## config.mk

```make
export PLATFORM = ihp-sg13g2
export DESIGN_NAME = data_mem_access_unit
export DESIGN_NICKNAME = d
export VERILOG_FILES = /design/src/rtl/data_mem_access_unit.sv
export SDC_FILE = /design/constraint.sdc
export NUM_CORES = 1
export LEC_CHECK = 0
export ABC_CLOCK_PERIOD_IN_PS = 1110
export CORE_AREA = 18 18 163 166
export DETAILED_ROUTE_END_ITERATION = 10
export DIE_AREA = 0 0 181 184
export DONT_BUFFER_PORTS = 1
export GPL_ROUTABILITY_DRIVEN = 0
export PLACE_DENSITY = 0.85
export REMOVE_ABC_BUFFERS = 1
export SYNTH_ARGS = -nofsm -noshare
export SYNTH_HDL_FRONTEND = slang
export SYNTH_SLANG_ARGS = --single-unit
```

## constraint.sdc

```tcl
create_clock -name clk -period 1.11 [get_ports clk]
set_clock_uncertainty 0.1 [all_clocks]
set_input_delay 0.111 -clock clk [delete_from_list [all_inputs] [get_ports clk]]
set_output_delay 0.111 -clock clk [all_outputs]
set_load 0.1 [all_outputs]
```

## src/rtl/data_mem_access_unit.sv

```systemverilog
// data_mem_access_unit: single-outstanding load/store engine between decoder controls and a req/ack data bus
module data_mem_access_unit #(
  parameter int ADDR_W  = 32,
  parameter int DATA_W  = 32,
  parameter int TIMEOUT = 255
) (
  input  logic              clk,
  input  logic              rst,
  input  logic              read_mem,
  input  logic              write_mem,
  input  logic              load_byte,
  input  logic              store_byte,
  input  logic [ADDR_W-1:0] addr,
  input  logic [DATA_W-1:0] store_data,
  output logic              stall,
  output logic              done,
  output logic              access_err,
  output logic [DATA_W-1:0] load_data,
  output logic              bus_req,
  output logic              bus_we,
  output logic [ADDR_W-1:0] bus_addr,
  output logic [3:0]        bus_sel,
  output logic [DATA_W-1:0] bus_wdata,
  input  logic              bus_ack,
  input  logic [DATA_W-1:0] bus_rdata
);
  typedef enum logic [1:0] {IDLE, BUSY, DONE, ERR} state_t;
  state_t state_q, state_d;
  logic [15:0] cnt_q, cnt_d;
  logic req, byte_in, aligned, launch, byte_q;
  logic [1:0] lane_q;
  logic [7:0] rbyte;
  logic [DATA_W-1:0] load_d;
  assign req     = read_mem | write_mem;
  assign byte_in = write_mem ? store_byte : load_byte;
  assign aligned = byte_in | (addr[1:0] == 2'b00);
  assign launch  = (state_q == IDLE) & req & aligned;
  assign rbyte   = bus_rdata[8*lane_q +: 8];
  assign load_d  = byte_q ? {{(DATA_W-8){rbyte[7]}}, rbyte} : bus_rdata;
  always_ff @(posedge clk)
    if (rst) begin
      state_q <= IDLE;
      cnt_q   <= '0;
    end else begin
      state_q <= state_d;
      cnt_q   <= cnt_d;
    end
  always_comb begin
    state_d = state_q;
    cnt_d   = cnt_q;
    case (state_q)
      IDLE: begin
        cnt_d = '0;
        if (req) state_d = aligned ? BUSY : ERR;
      end
      BUSY:
        if (bus_ack) state_d = DONE;
        else if (cnt_q == 16'(TIMEOUT - 1)) state_d = ERR;
        else cnt_d = cnt_q + 16'd1;
      default: state_d = IDLE;
    endcase
  end
  always_comb begin
    stall      = ((state_q == IDLE) & req) | (state_q == BUSY);
    bus_req    = state_q == BUSY;
    done       = (state_q == DONE) | (state_q == ERR);
    access_err = state_q == ERR;
  end
  always_ff @(posedge clk)
    if (rst) begin
      bus_we    <= 1'b0;
      byte_q    <= 1'b0;
      lane_q    <= '0;
      bus_addr  <= '0;
      bus_sel   <= '0;
      bus_wdata <= '0;
      load_data <= '0;
    end else begin
      if (launch) begin
        bus_we    <= write_mem;
        byte_q    <= byte_in;
        lane_q    <= addr[1:0];
        bus_addr  <= {addr[ADDR_W-1:2], 2'b00};
        bus_sel   <= byte_in ? 4'b0001 << addr[1:0] : 4'b1111;
        bus_wdata <= byte_in ? {4{store_data[7:0]}} : store_data;
      end
      if ((state_q == BUSY) & bus_ack & ~bus_we) load_data <= load_d;
    end
endmodule

```

## ihp-sg13g2_excerpts/config.mk

```make
# From ihp-sg13g2/config.mk (excerpt)
# The design's config.mk overrides what is set with ?=.
export DONT_USE_CELLS += \
sg13g2_lgcp_1 \
sg13g2_sighold \
sg13g2_slgcp_1 \
sg13g2_dfrbp_2
export IO_PLACER_V ?= Metal2
export IO_PLACER_H ?= Metal3
export MIN_ROUTING_LAYER    ?= Metal2
export MAX_ROUTING_LAYER    ?= Metal5
```

## ihp-sg13g2_excerpts/tech.lef

```lef
# From ihp-sg13g2/lef/sg13g2_tech.lef (excerpt)
LAYER Metal1
  TYPE ROUTING ;
  DIRECTION HORIZONTAL ;
  PITCH 0.42 ;
  WIDTH 0.16 ;
END Metal1
LAYER Metal2
  TYPE ROUTING ;
  DIRECTION VERTICAL ;
  PITCH 0.48 ;
  WIDTH 0.20 ;
END Metal2
LAYER Metal3
  TYPE ROUTING ;
  DIRECTION HORIZONTAL ;
  PITCH 0.42 ;
  WIDTH 0.20 ;
END Metal3
LAYER Metal4
  TYPE ROUTING ;
  DIRECTION VERTICAL ;
  PITCH 0.48 ;
  WIDTH 0.20 ;
END Metal4
LAYER Metal5
  TYPE ROUTING ;
  DIRECTION HORIZONTAL ;
  PITCH 0.42 ;
  WIDTH 0.20 ;
END Metal5
# From ihp-sg13g2/lef/sg13g2_stdcell.lef (excerpt)
SITE CoreSite
  CLASS CORE ;
  SIZE 0.48 BY 3.78 ;
END CoreSite
```

## ihp-sg13g2_excerpts/setRC.tcl

```tcl
# From ihp-sg13g2/setRC.tcl (excerpt)
# Resistance in kohm and capacitance in pF, per um of wire. Final timing uses extracted values instead.
set_layer_rc -layer Metal2 -resistance 2.53519E-03 -capacitance 1.69121E-04
set_layer_rc -layer Metal3 -resistance 1.54329E-03 -capacitance 1.82832E-04
set_layer_rc -layer Metal4 -resistance 6.31424E-04 -capacitance 1.66454E-04
set_layer_rc -layer Metal5 -resistance 6.84051E-04 -capacitance 8.57431E-05
set_wire_rc -signal -resistance 2.07259E-03 -capacitance 1.73072E-04
set_wire_rc -clock -resistance 2.48603E-03 -capacitance 1.44812E-04
```

## ihp-sg13g2_excerpts/cells.lib

```liberty
/* An excerpt, not the whole library; the values are those that the flow read. It holds, for a
   selection of cell families, the type with the most instances after synthesis. It also covers part
   of the worst setup path after layout. Some of that path's arcs have their delay table, with only
   the index points near the path's slews and loads. Everything else is left out. */
/* ihp-sg13g2/lib/sg13g2_stdcell_typ_1p20V_25C.lib */
library (sg13g2_stdcell_typ_1p20V_25C) {
  delay_model : table_lookup;
  capacitive_load_unit (1,pf);
  leakage_power_unit : "1pW";
  time_unit : "1ns";
  voltage_unit : "1V";
  nom_temperature : 25;
  nom_voltage : 1.2;
  operating_conditions (sg13g2_stdcell_typ_1p20V_25C) {
    process : 1;
    temperature : 25;
    voltage : 1.2;
  }
  lu_table_template (TIMING_DELAY_7x7ds1) {
    variable_1 : input_net_transition;
    variable_2 : total_output_net_capacitance;
  }
  cell (sg13g2_a21oi_1) {
    area : 9.072;
    cell_leakage_power : 114.477;
    pin (Y) {
      direction : "output";
      function : "!((A1*A2)+B1)";
    }
    pin (A1) {
      direction : "input";
      capacitance : 0.00301392;
    }
    pin (A2) {
      direction : "input";
      capacitance : 0.00304949;
    }
    pin (B1) {
      direction : "input";
      capacitance : 0.00287829;
    }
  }
  cell (sg13g2_buf_1) {
    area : 7.2576;
    pin (X) {
      direction : "output";
      function : "A";
      timing () {
        related_pin : "A";
        timing_sense : positive_unate;
        timing_type : combinational;
        cell_rise (TIMING_DELAY_7x7ds1) {
          index_1 ("0.0186, 0.0966, 0.174, 0.3294");
          index_2 ("0.0234, 0.039, 0.0648, 0.108");
          values ( \
            "0.115315, 0.158891, 0.230819, 0.350969", \
            "0.149228, 0.192875, 0.26469, 0.385024", \
            "0.170779, 0.214343, 0.286279, 0.406452", \
            "0.202704, 0.246186, 0.317797, 0.437829" \
          );
        }
      }
    }
    pin (A) {
      direction : "input";
      capacitance : 0.00226339;
    }
  }
  cell (sg13g2_dfrbpq_1) {
    area : 48.9888;
    cell_leakage_power : 510.516;
    pin (Q) {
      direction : "output";
      function : "IQ";
      timing () {
        related_pin : "CLK";
        timing_sense : non_unate;
        timing_type : rising_edge;
        cell_rise (TIMING_DELAY_7x7ds1) {
          index_1 ("0.0186, 0.0966");
          index_2 ("0.001, 0.0234, 0.039");
          values ( \
            "0.156312, 0.221556, 0.264872", \
            "0.193883, 0.259702, 0.303134" \
          );
        }
      }
    }
    pin (CLK) {
      direction : "input";
      capacitance : 0.00276968;
    }
    pin (D) {
      direction : "input";
      capacitance : 0.00141962;
    }
    pin (RESET_B) {
      direction : "input";
      capacitance : 0.00508666;
    }
    ff (IQ,IQN) {
      clear : "RESET_B'";
      clocked_on : "CLK";
      next_state : "D";
    }
  }
  cell (sg13g2_nor2b_1) {
    area : 9.072;
    pin (Y) {
      direction : "output";
      function : "!(A+!B_N)";
      timing () {
        related_pin : "A";
        timing_sense : negative_unate;
        timing_type : combinational;
        cell_fall (TIMING_DELAY_7x7ds1) {
          index_1 ("0.174, 0.3294");
          index_2 ("0.0234, 0.039");
          values ( \
            "0.15415, 0.198173", \
            "0.205549, 0.262289" \
          );
        }
      }
    }
    pin (A) {
      direction : "input";
      capacitance : 0.00292348;
    }
    pin (B_N) {
      direction : "input";
      capacitance : 0.00226593;
    }
  }
  cell (sg13g2_nor3_1) {
    area : 9.072;
    cell_leakage_power : 95.0841;
    pin (Y) {
      direction : "output";
      function : "!(A+B+C)";
    }
    pin (A) {
      direction : "input";
      capacitance : 0.00301098;
    }
    pin (B) {
      direction : "input";
      capacitance : 0.00302226;
    }
    pin (C) {
      direction : "input";
      capacitance : 0.00289876;
    }
  }
  cell (sg13g2_nor3_2) {
    area : 16.3296;
    pin (Y) {
      direction : "output";
      function : "!(A+B+C)";
      timing () {
        related_pin : "B";
        timing_sense : negative_unate;
        timing_type : combinational;
        cell_fall (TIMING_DELAY_7x7ds1) {
          index_1 ("0.0966, 0.174, 0.3294");
          index_2 ("0.001, 0.0468");
          values ( \
            "0.0530125, 0.125909", \
            "0.0680966, 0.161696", \
            "0.0881933, 0.215769" \
          );
        }
      }
      timing () {
        related_pin : "C";
        timing_sense : negative_unate;
        timing_type : combinational;
        cell_rise (TIMING_DELAY_7x7ds1) {
          index_1 ("0.0966, 0.174, 0.3294");
          index_2 ("0.001, 0.0468, 0.078");
          values ( \
            "0.0695274, 0.282839, 0.420789", \
            "0.0837911, 0.313448, 0.451341", \
            "0.103388, 0.372808, 0.514885" \
          );
        }
      }
    }
    pin (A) {
      direction : "input";
      capacitance : 0.00575969;
    }
    pin (B) {
      direction : "input";
      capacitance : 0.0057518;
    }
    pin (C) {
      direction : "input";
      capacitance : 0.00557185;
    }
  }
  cell (sg13g2_o21ai_1) {
    area : 9.072;
    cell_leakage_power : 126.64;
    pin (Y) {
      direction : "output";
      function : "!((A1+A2)*B1)";
    }
    pin (A1) {
      direction : "input";
      capacitance : 0.00337155;
    }
    pin (A2) {
      direction : "input";
      capacitance : 0.0033406;
    }
    pin (B1) {
      direction : "input";
      capacitance : 0.00320963;
    }
  }
}
```

Word-level counts from Yosys, hierarchy flattened
Cells that the tools add are included.
{ "totals": {"out_inout_bits": 105, "register_bits": 120, "elab_cells": 46} }
{ "op_classes": {"addsub": 1, "bitwise": 9, "n_mux": 12, "n_eq_ne": 8, "shift": 2, "reduce_logical": 5} }
{ "ops": {"columns": ["operator", "count"], "rows": [
  ["32-bit two-way mux", 2],
  ["16-bit two-way mux", 2],
  ["16-bit case mux with 2 select lines", 1],
  ["32-bit by 6-bit variable part select with 8-bit output", 1],
  ["16-bit by 1-bit adder with 16-bit output (second input constant)", 1],
  ["16-bit by 8-bit equality test with 1-bit output (second input constant)", 1],
  ["2-bit two-way mux", 4],
  ["2-bit inequality test (second input constant)", 3],
  ["1-bit AND", 4],
  ["2-bit equality test (second input constant)", 2],
  ["2-bit zero test", 2],
  ["4-bit two-way mux", 1],
  ["1-bit OR", 4],
  ["2-bit case mux with 2 select lines", 1],
  ["1-bit by 2-bit << shifter with 4-bit output (first input constant)", 1],
  ["3-bit by 1-bit inequality test with 1-bit output (second input constant)", 1],
  ["3-bit AND reduction", 1],
  ["2-bit by 1-bit equality test with 1-bit output (second input constant)", 1],
  ["2-bit AND reduction", 1],
  ["2-bit nonzero test", 1],
  ["1-bit two-way mux", 1],
  ["1-bit inverter", 1]
]} }

Longest topological paths before layout
{ "depth": {"word_depth": 5, "depth_mapped": 9, "mapped_depth_nobuf": 5} }

Worst setup path before layout
No wires, ideal clock.
{ "synth_timing": {"path_kind": "reg2out", "from": "register state_q[1]", "to": "output stall", "path_slack_ns": -0.593, "stages_incl_launch_ff": 8, "t_arrival_ns": 1.492, "t_required_ns": 0.899, "path_cell_list": "dfrbpq_1 buf_8 nor2_2 nand2_1 buf_2 buf_4 buf_2 nand2_1"} }
{ "synth_via": {"elab_chain_len": 3, "elab_cells_between_ends": 4, "classes_between": "1 x eq/ne; 2 x bitwise; 1 x reduce/logical"} }
{ "synth_rtl": {"columns": ["element", "line", "source"], "rows": [
  ["start: declaration", "28", "state_t state_q, state_d;"],
  ["start signal: assignment", "45", "state_q <= state_d;"],
  ["2-bit zero test", "64", "stall = ((state_q == IDLE) & req) | (state_q == BUSY);"],
  ["1-bit AND", "64", null],
  ["1-bit OR *", "64", null],
  ["end: declaration", "15", "output logic stall,"]
]} }
Mark *: on every way between the ends. The rest lies on a longest branch, timed or not.

Final worst setup path
{ "layout_timing": {"from": "register byte_q", "to": "register load_data[13]"} }
{ "layout_via": {"elab_chain_len": 1} }
{ "layout_rtl": {"columns": ["element", "line", "source"], "rows": [
  ["start: declaration", "30", "logic req, byte_in, aligned, launch, byte_q;"],
  ["start signal: assignment", "81", "byte_q <= byte_in;"],
  ["32-bit two-way mux", "39", "assign load_d = byte_q ? {{(DATA_W-8){rbyte[7]}}, rbyte} : bus_rdata;"],
  ["end signal: assignment", "87", "if ((state_q == BUSY) & bus_ack & ~bus_we) load_data <= load_d;"],
  ["end: declaration", "18", "output logic [DATA_W-1:0] load_data,"]
]} }
No other way between the ends.
A chain may end at the register's enable or synchronous reset.

The excerpt's cells in the synthesized netlist
{ "synth_cell_usage": {"columns": ["cell_type", "count", "total_area_um2"], "rows": [
  ["dfrbpq_1", 120, 5878.7],
  ["nor3_1", 109, 988.8],
  ["a21oi_1", 82, 743.9],
  ["o21ai_1", 50, 453.6],
  ["buf_1", 32, 232.2],
  ["nor2b_1", 26, 235.9],
  ["nor3_2", 2, 32.7],
  ["other types (31)", 273, 2966.2],
  ["total", 694, 11532.0]
]} }

Cell delays on the worst setup path of the routed design
Extracted parasitics: loads include the wires, and delays are computed at the effective capacitance, not at the whole load.
{ "layout_launch": {"path_kind": "reg2reg", "launch_clk_at_ns": 0.3604} }
{ "layout_path_arcs": {"columns": ["cell_type", "pins", "edge_in_out", "wire_delay_in_ns", "input_transition_ns", "fanout", "load_pF", "arc_delay_ns", "t_out_ns"], "rows": [
  ["dfrbpq_1", "CLK -> Q", "rise -> rise", 0.0000, 0.0251, 4, 0.0190, 0.2117, 0.5721],
  ["buf_1", "A -> X", "rise -> rise", 0.0003, 0.0847, 7, 0.0442, 0.2016, 0.7740],
  ["buf_1", "A -> X", "rise -> rise", 0.0005, 0.1847, 7, 0.0680, 0.2966, 1.0712],
  ["nor2b_1", "A -> Y", "rise -> fall", 0.0014, 0.2804, 1, 0.0251, 0.1946, 1.2672],
  ["nor3_2", "C -> Y", "fall -> rise", 0.0010, 0.1358, 1, 0.0178, 0.1580, 1.4262],
  ["nor3_2", "B -> Y", "rise -> fall", 0.0005, 0.1538, 1, 0.0133, 0.0878, 1.5145]
]} }
{ "layout_capture": {"t_arrival_ns": 1.5148, "t_required_ns": 1.2470, "path_slack_ns": -0.2679} }

==> impl_results.md <==
* Pwr Density at between 800 and 900 nW/um2
* Reg2Reg Launch Point: byte_q$_SDFFE_PP0P_
* Worst Setup End Kind: register
* Routed Antenna Nets at 0
* Synth unique cells at 38
* Final hold vios at 110
* Internal at between 10 and 15 mW
* Core area at 20800 um2
* Final Slew Violations at 0
* IO Port Bufs at 0
* Initial Util at 0.556
* P&R area growth vs syn at 60.2%
* DRT Metal2 WL at about 21 mm
* Mapped Cells at between 600 and 700
* Initial DRC count at between 700 and 800
* Root buffer cell: buf_8
* Sw frac at 0.272
* Final worst slack at -0.268 ns
* Longest Clk Path Bufs at 3
* Worst VDD drop at 0.0376 V
* Minimum clock period at roughly 1.4 ns
* Min-Delay Path Depth at 1
* Startpoint class of the critical path: register
* Site Rows at 38
* Share of the synthesized area in the top cell type at 0.510
* Fin nets at between 1000 and 1500
* Vert. Die Dim at 184 um
* Dominant synthesized flop cell: dfrbpq_1
* Clk pwr share at 0.380
* Max-fanout violation count at 1
* Die width at between 150 and 200 um
* Clock slew seen by the registers of the worst setup and hold paths at 0.03 ns
* Crit Path Max Fanout at 7
* Commonest non-fill, non-tap cell in the layout: buf_2
* Place WS at -0.156 ns
* Sequential share of power at 0.397
* Tap Cells at 0
* Worst min path class: primary input to register
* CP max stage cell: buf_1
* Metal4 Wirelength at about 7.1 mm
* DRC errors left at 0
* Critical path's largest stage delay at about 0.3 ns
* Net Switching at about 4.4 mW
* Cell chain of the critical path: buf_1 > buf_1 > nor2b_1 > nor3_2 > nor3_2
* Number of global-route vias before repair at approximately 6600
* HPWL Detailed at between 20 and 25 mm
* Core Util, Final at 0.890
* First-pass GRT wire length at approximately 52 mm
* Avg Cell Area, Syn at between 15 and 20 um2
* Share of the clock period used by the worst path at 1.24
* Max-Cap Viols at 0
* Via count at 7674
* Reg2Reg Setup Slack at -0.27 ns
* Metal3 wire len at around 15 mm
* RSZ-0062 raised after global routing: yes
* Endpoint, Worst Hold: bus_addr[8]$_SDFFE_PP0P_
* WL/cell at 39.0 um
* Post-synth top area cell: dfrbpq_1
* Worst slew pin tran at between 0.2 and 0.3 ns
* Mapped Area at around 12000 um2
* Worst-Skew Late Latency at about 0.36 ns
* Detailed Routing Iterations Pass 1 at 5
* Combinational share of power at 0.223
* Total routed wirelength at 43.7 mm
* Largest net degree at the start of global routing at ~110
* RR Endpoint: load_data[13]$_SDFFE_PP0P_
* Critical Setup Path Class: register to register
* CTS tree: done
* CTS Sinks at 120
* Delay-heaviest family, CP: buffers and inverters
* Ys Warns at 1
* Initial antenna violation count at 0
* TritonCTS buffer count at 49
* Seq cells post-synth at 120
* Vias/cell at slightly below 7
* Global router's overall resource usage at 0.139
* IO Count at 208
* H-tree depth at 5
* Setup-failing EPs final at about 120
* Max Freq at between 700 and 800 MHz
* Crit path arrival time at roughly 1.5 ns
* Tot Pwr at approximately 16 mW
* Worst relative slew slack at 0.888
* Worst Path Buf+Inv at 2
* HP Start: rst
* Post-synthesis sequential area ratio at 0.510
* Leak at 364 nW
* Failing checks: hold timing, fanout limit, setup timing
* R2R depth at 5
* Layout cell share with drive strength beyond 1 at 0.339
* Final hold slack at -0.304 ns
* Required time worst endpoint at about 1.3 ns
* Total grt overflow at 0
* # diodes at 0
* Area contributors post-synth: dfrbpq_1 51%, nor3_1 8.6%, a21oi_1 6.5%, mux2_1 6.0%, o21ai_1 3.9%
* Die area at 33300 um2
* Status: complete, but fails checks
* Commonest non-fill, non-tap cells in the layout: 124 x buf_2, 120 x tiehi, 112 x dfrbpq_1
routing by layer:
| layer | vias to the layer above | GRT usage | part of all wire |
|---|---|---|---|
| Metal1 | 3257 | - | - |
| Metal2 | 3638 | 0.396 | 0.49 |
| Metal3 | 762 | 0.171 | 0.35 |
| Metal4 | 17 | 0.0213 | 0.16 |
| Metal5 | - | 0.000313 | 0.0016 |
cells in the mapped netlist (all sizes together) (12+ instances only):
cell,n
dfrbpq,120
a21oi,82
nand3,46
mux2,38
inv,19
nor3,111
o21ai,50
buf,76
nand2,12
nor2,46
nor2b,26
what timing repair did:
item / 4_1_cts / 5_1_grt
hold buffers: 40 / 28
endpoints found under the hold margin: 113 / 104
pin swaps: 52 / 53
setup endpoints to repair: 51 / 121
resized for setup: 133 / 87
setup buffers: 21 / 32
gates cloned: 0 / 0
through the flow:
step	TNS [ns]	instance area [um2]	instances
after floorplan	-139.75	11700	738
after global placement	-0.766	14000	947
after detailed placement	-3.01	14000	948
after CTS	-1.72	17300	1062
after global routing	-20.26	18500	1119
final	-13.83	18500	1119
cells by family (layout without fill, tap and decap cells):
kind of cell	Yosys count	in the layout	share of synthesized area
buf+inv	95	400	0.0722
mux	39	39	0.0631
simple gates	281	281	0.221
other cells	2	122	0.00126
flops	120	120	0.510
xor+xnor	7	7	0.00881
compound gates	150	150	0.123
area by class of cell:
class,instances,area (um2)
fill,513,2280
clock inverter,8,43.5
inverter,19,107
timing repair buffer,324,4570
clock buffer,49,1500
multi-input combinational,477,5470
tie,122,885
sequential,120,5890
flip-flops by register name, indices dropped and copies added, names as in the netlist, 2 cells and up:
signal,count
lane_q,2
bus_wdata,32
bus_addr,30
state_q,2
load_data,32
bus_sel,4
cnt_q,16
power groups by stage:
stage / Sequential [mW] / Combinational, mW / Clock, mW
after detailed placement: 6.47 / 2.74 / 0
after floorplan: 7.56 / 0.772 / 0
after CTS: 6.44 / 3.19 / 6.01
after global placement: 6.46 / 2.69 / 0
final: 6.48 / 3.64 / 6.21
after global routing: 6.49 / 3.77 / 6.40
how the worst max path moves through the flow:
stage / startpoint / end / slack (ns) / depth (start not counted)
finish: byte_q$_SDFFE_PP0P_ / load_data[13]$_SDFFE_PP0P_ / -0.27 / 5
global route: byte_q$_SDFFE_PP0P_ / load_data[13]$_SDFFE_PP0P_ / -0.35 / 5
CTS: state_q[1]$_SDFFE_PP0P_ / stall / -0.14 / 6
detailed placement: write_mem / bus_wdata[30]$_SDFFE_PP0P_ / -0.16 / 7
global placement: state_q[1]$_SDFFE_PP0P_ / load_data[6]$_SDFFE_PP0P_ / -0.05 / 6
floorplan: write_mem / state_q[1]$_SDFFE_PP0P_ / -1.60 / 4
Power figures use the tool's default switching activity.
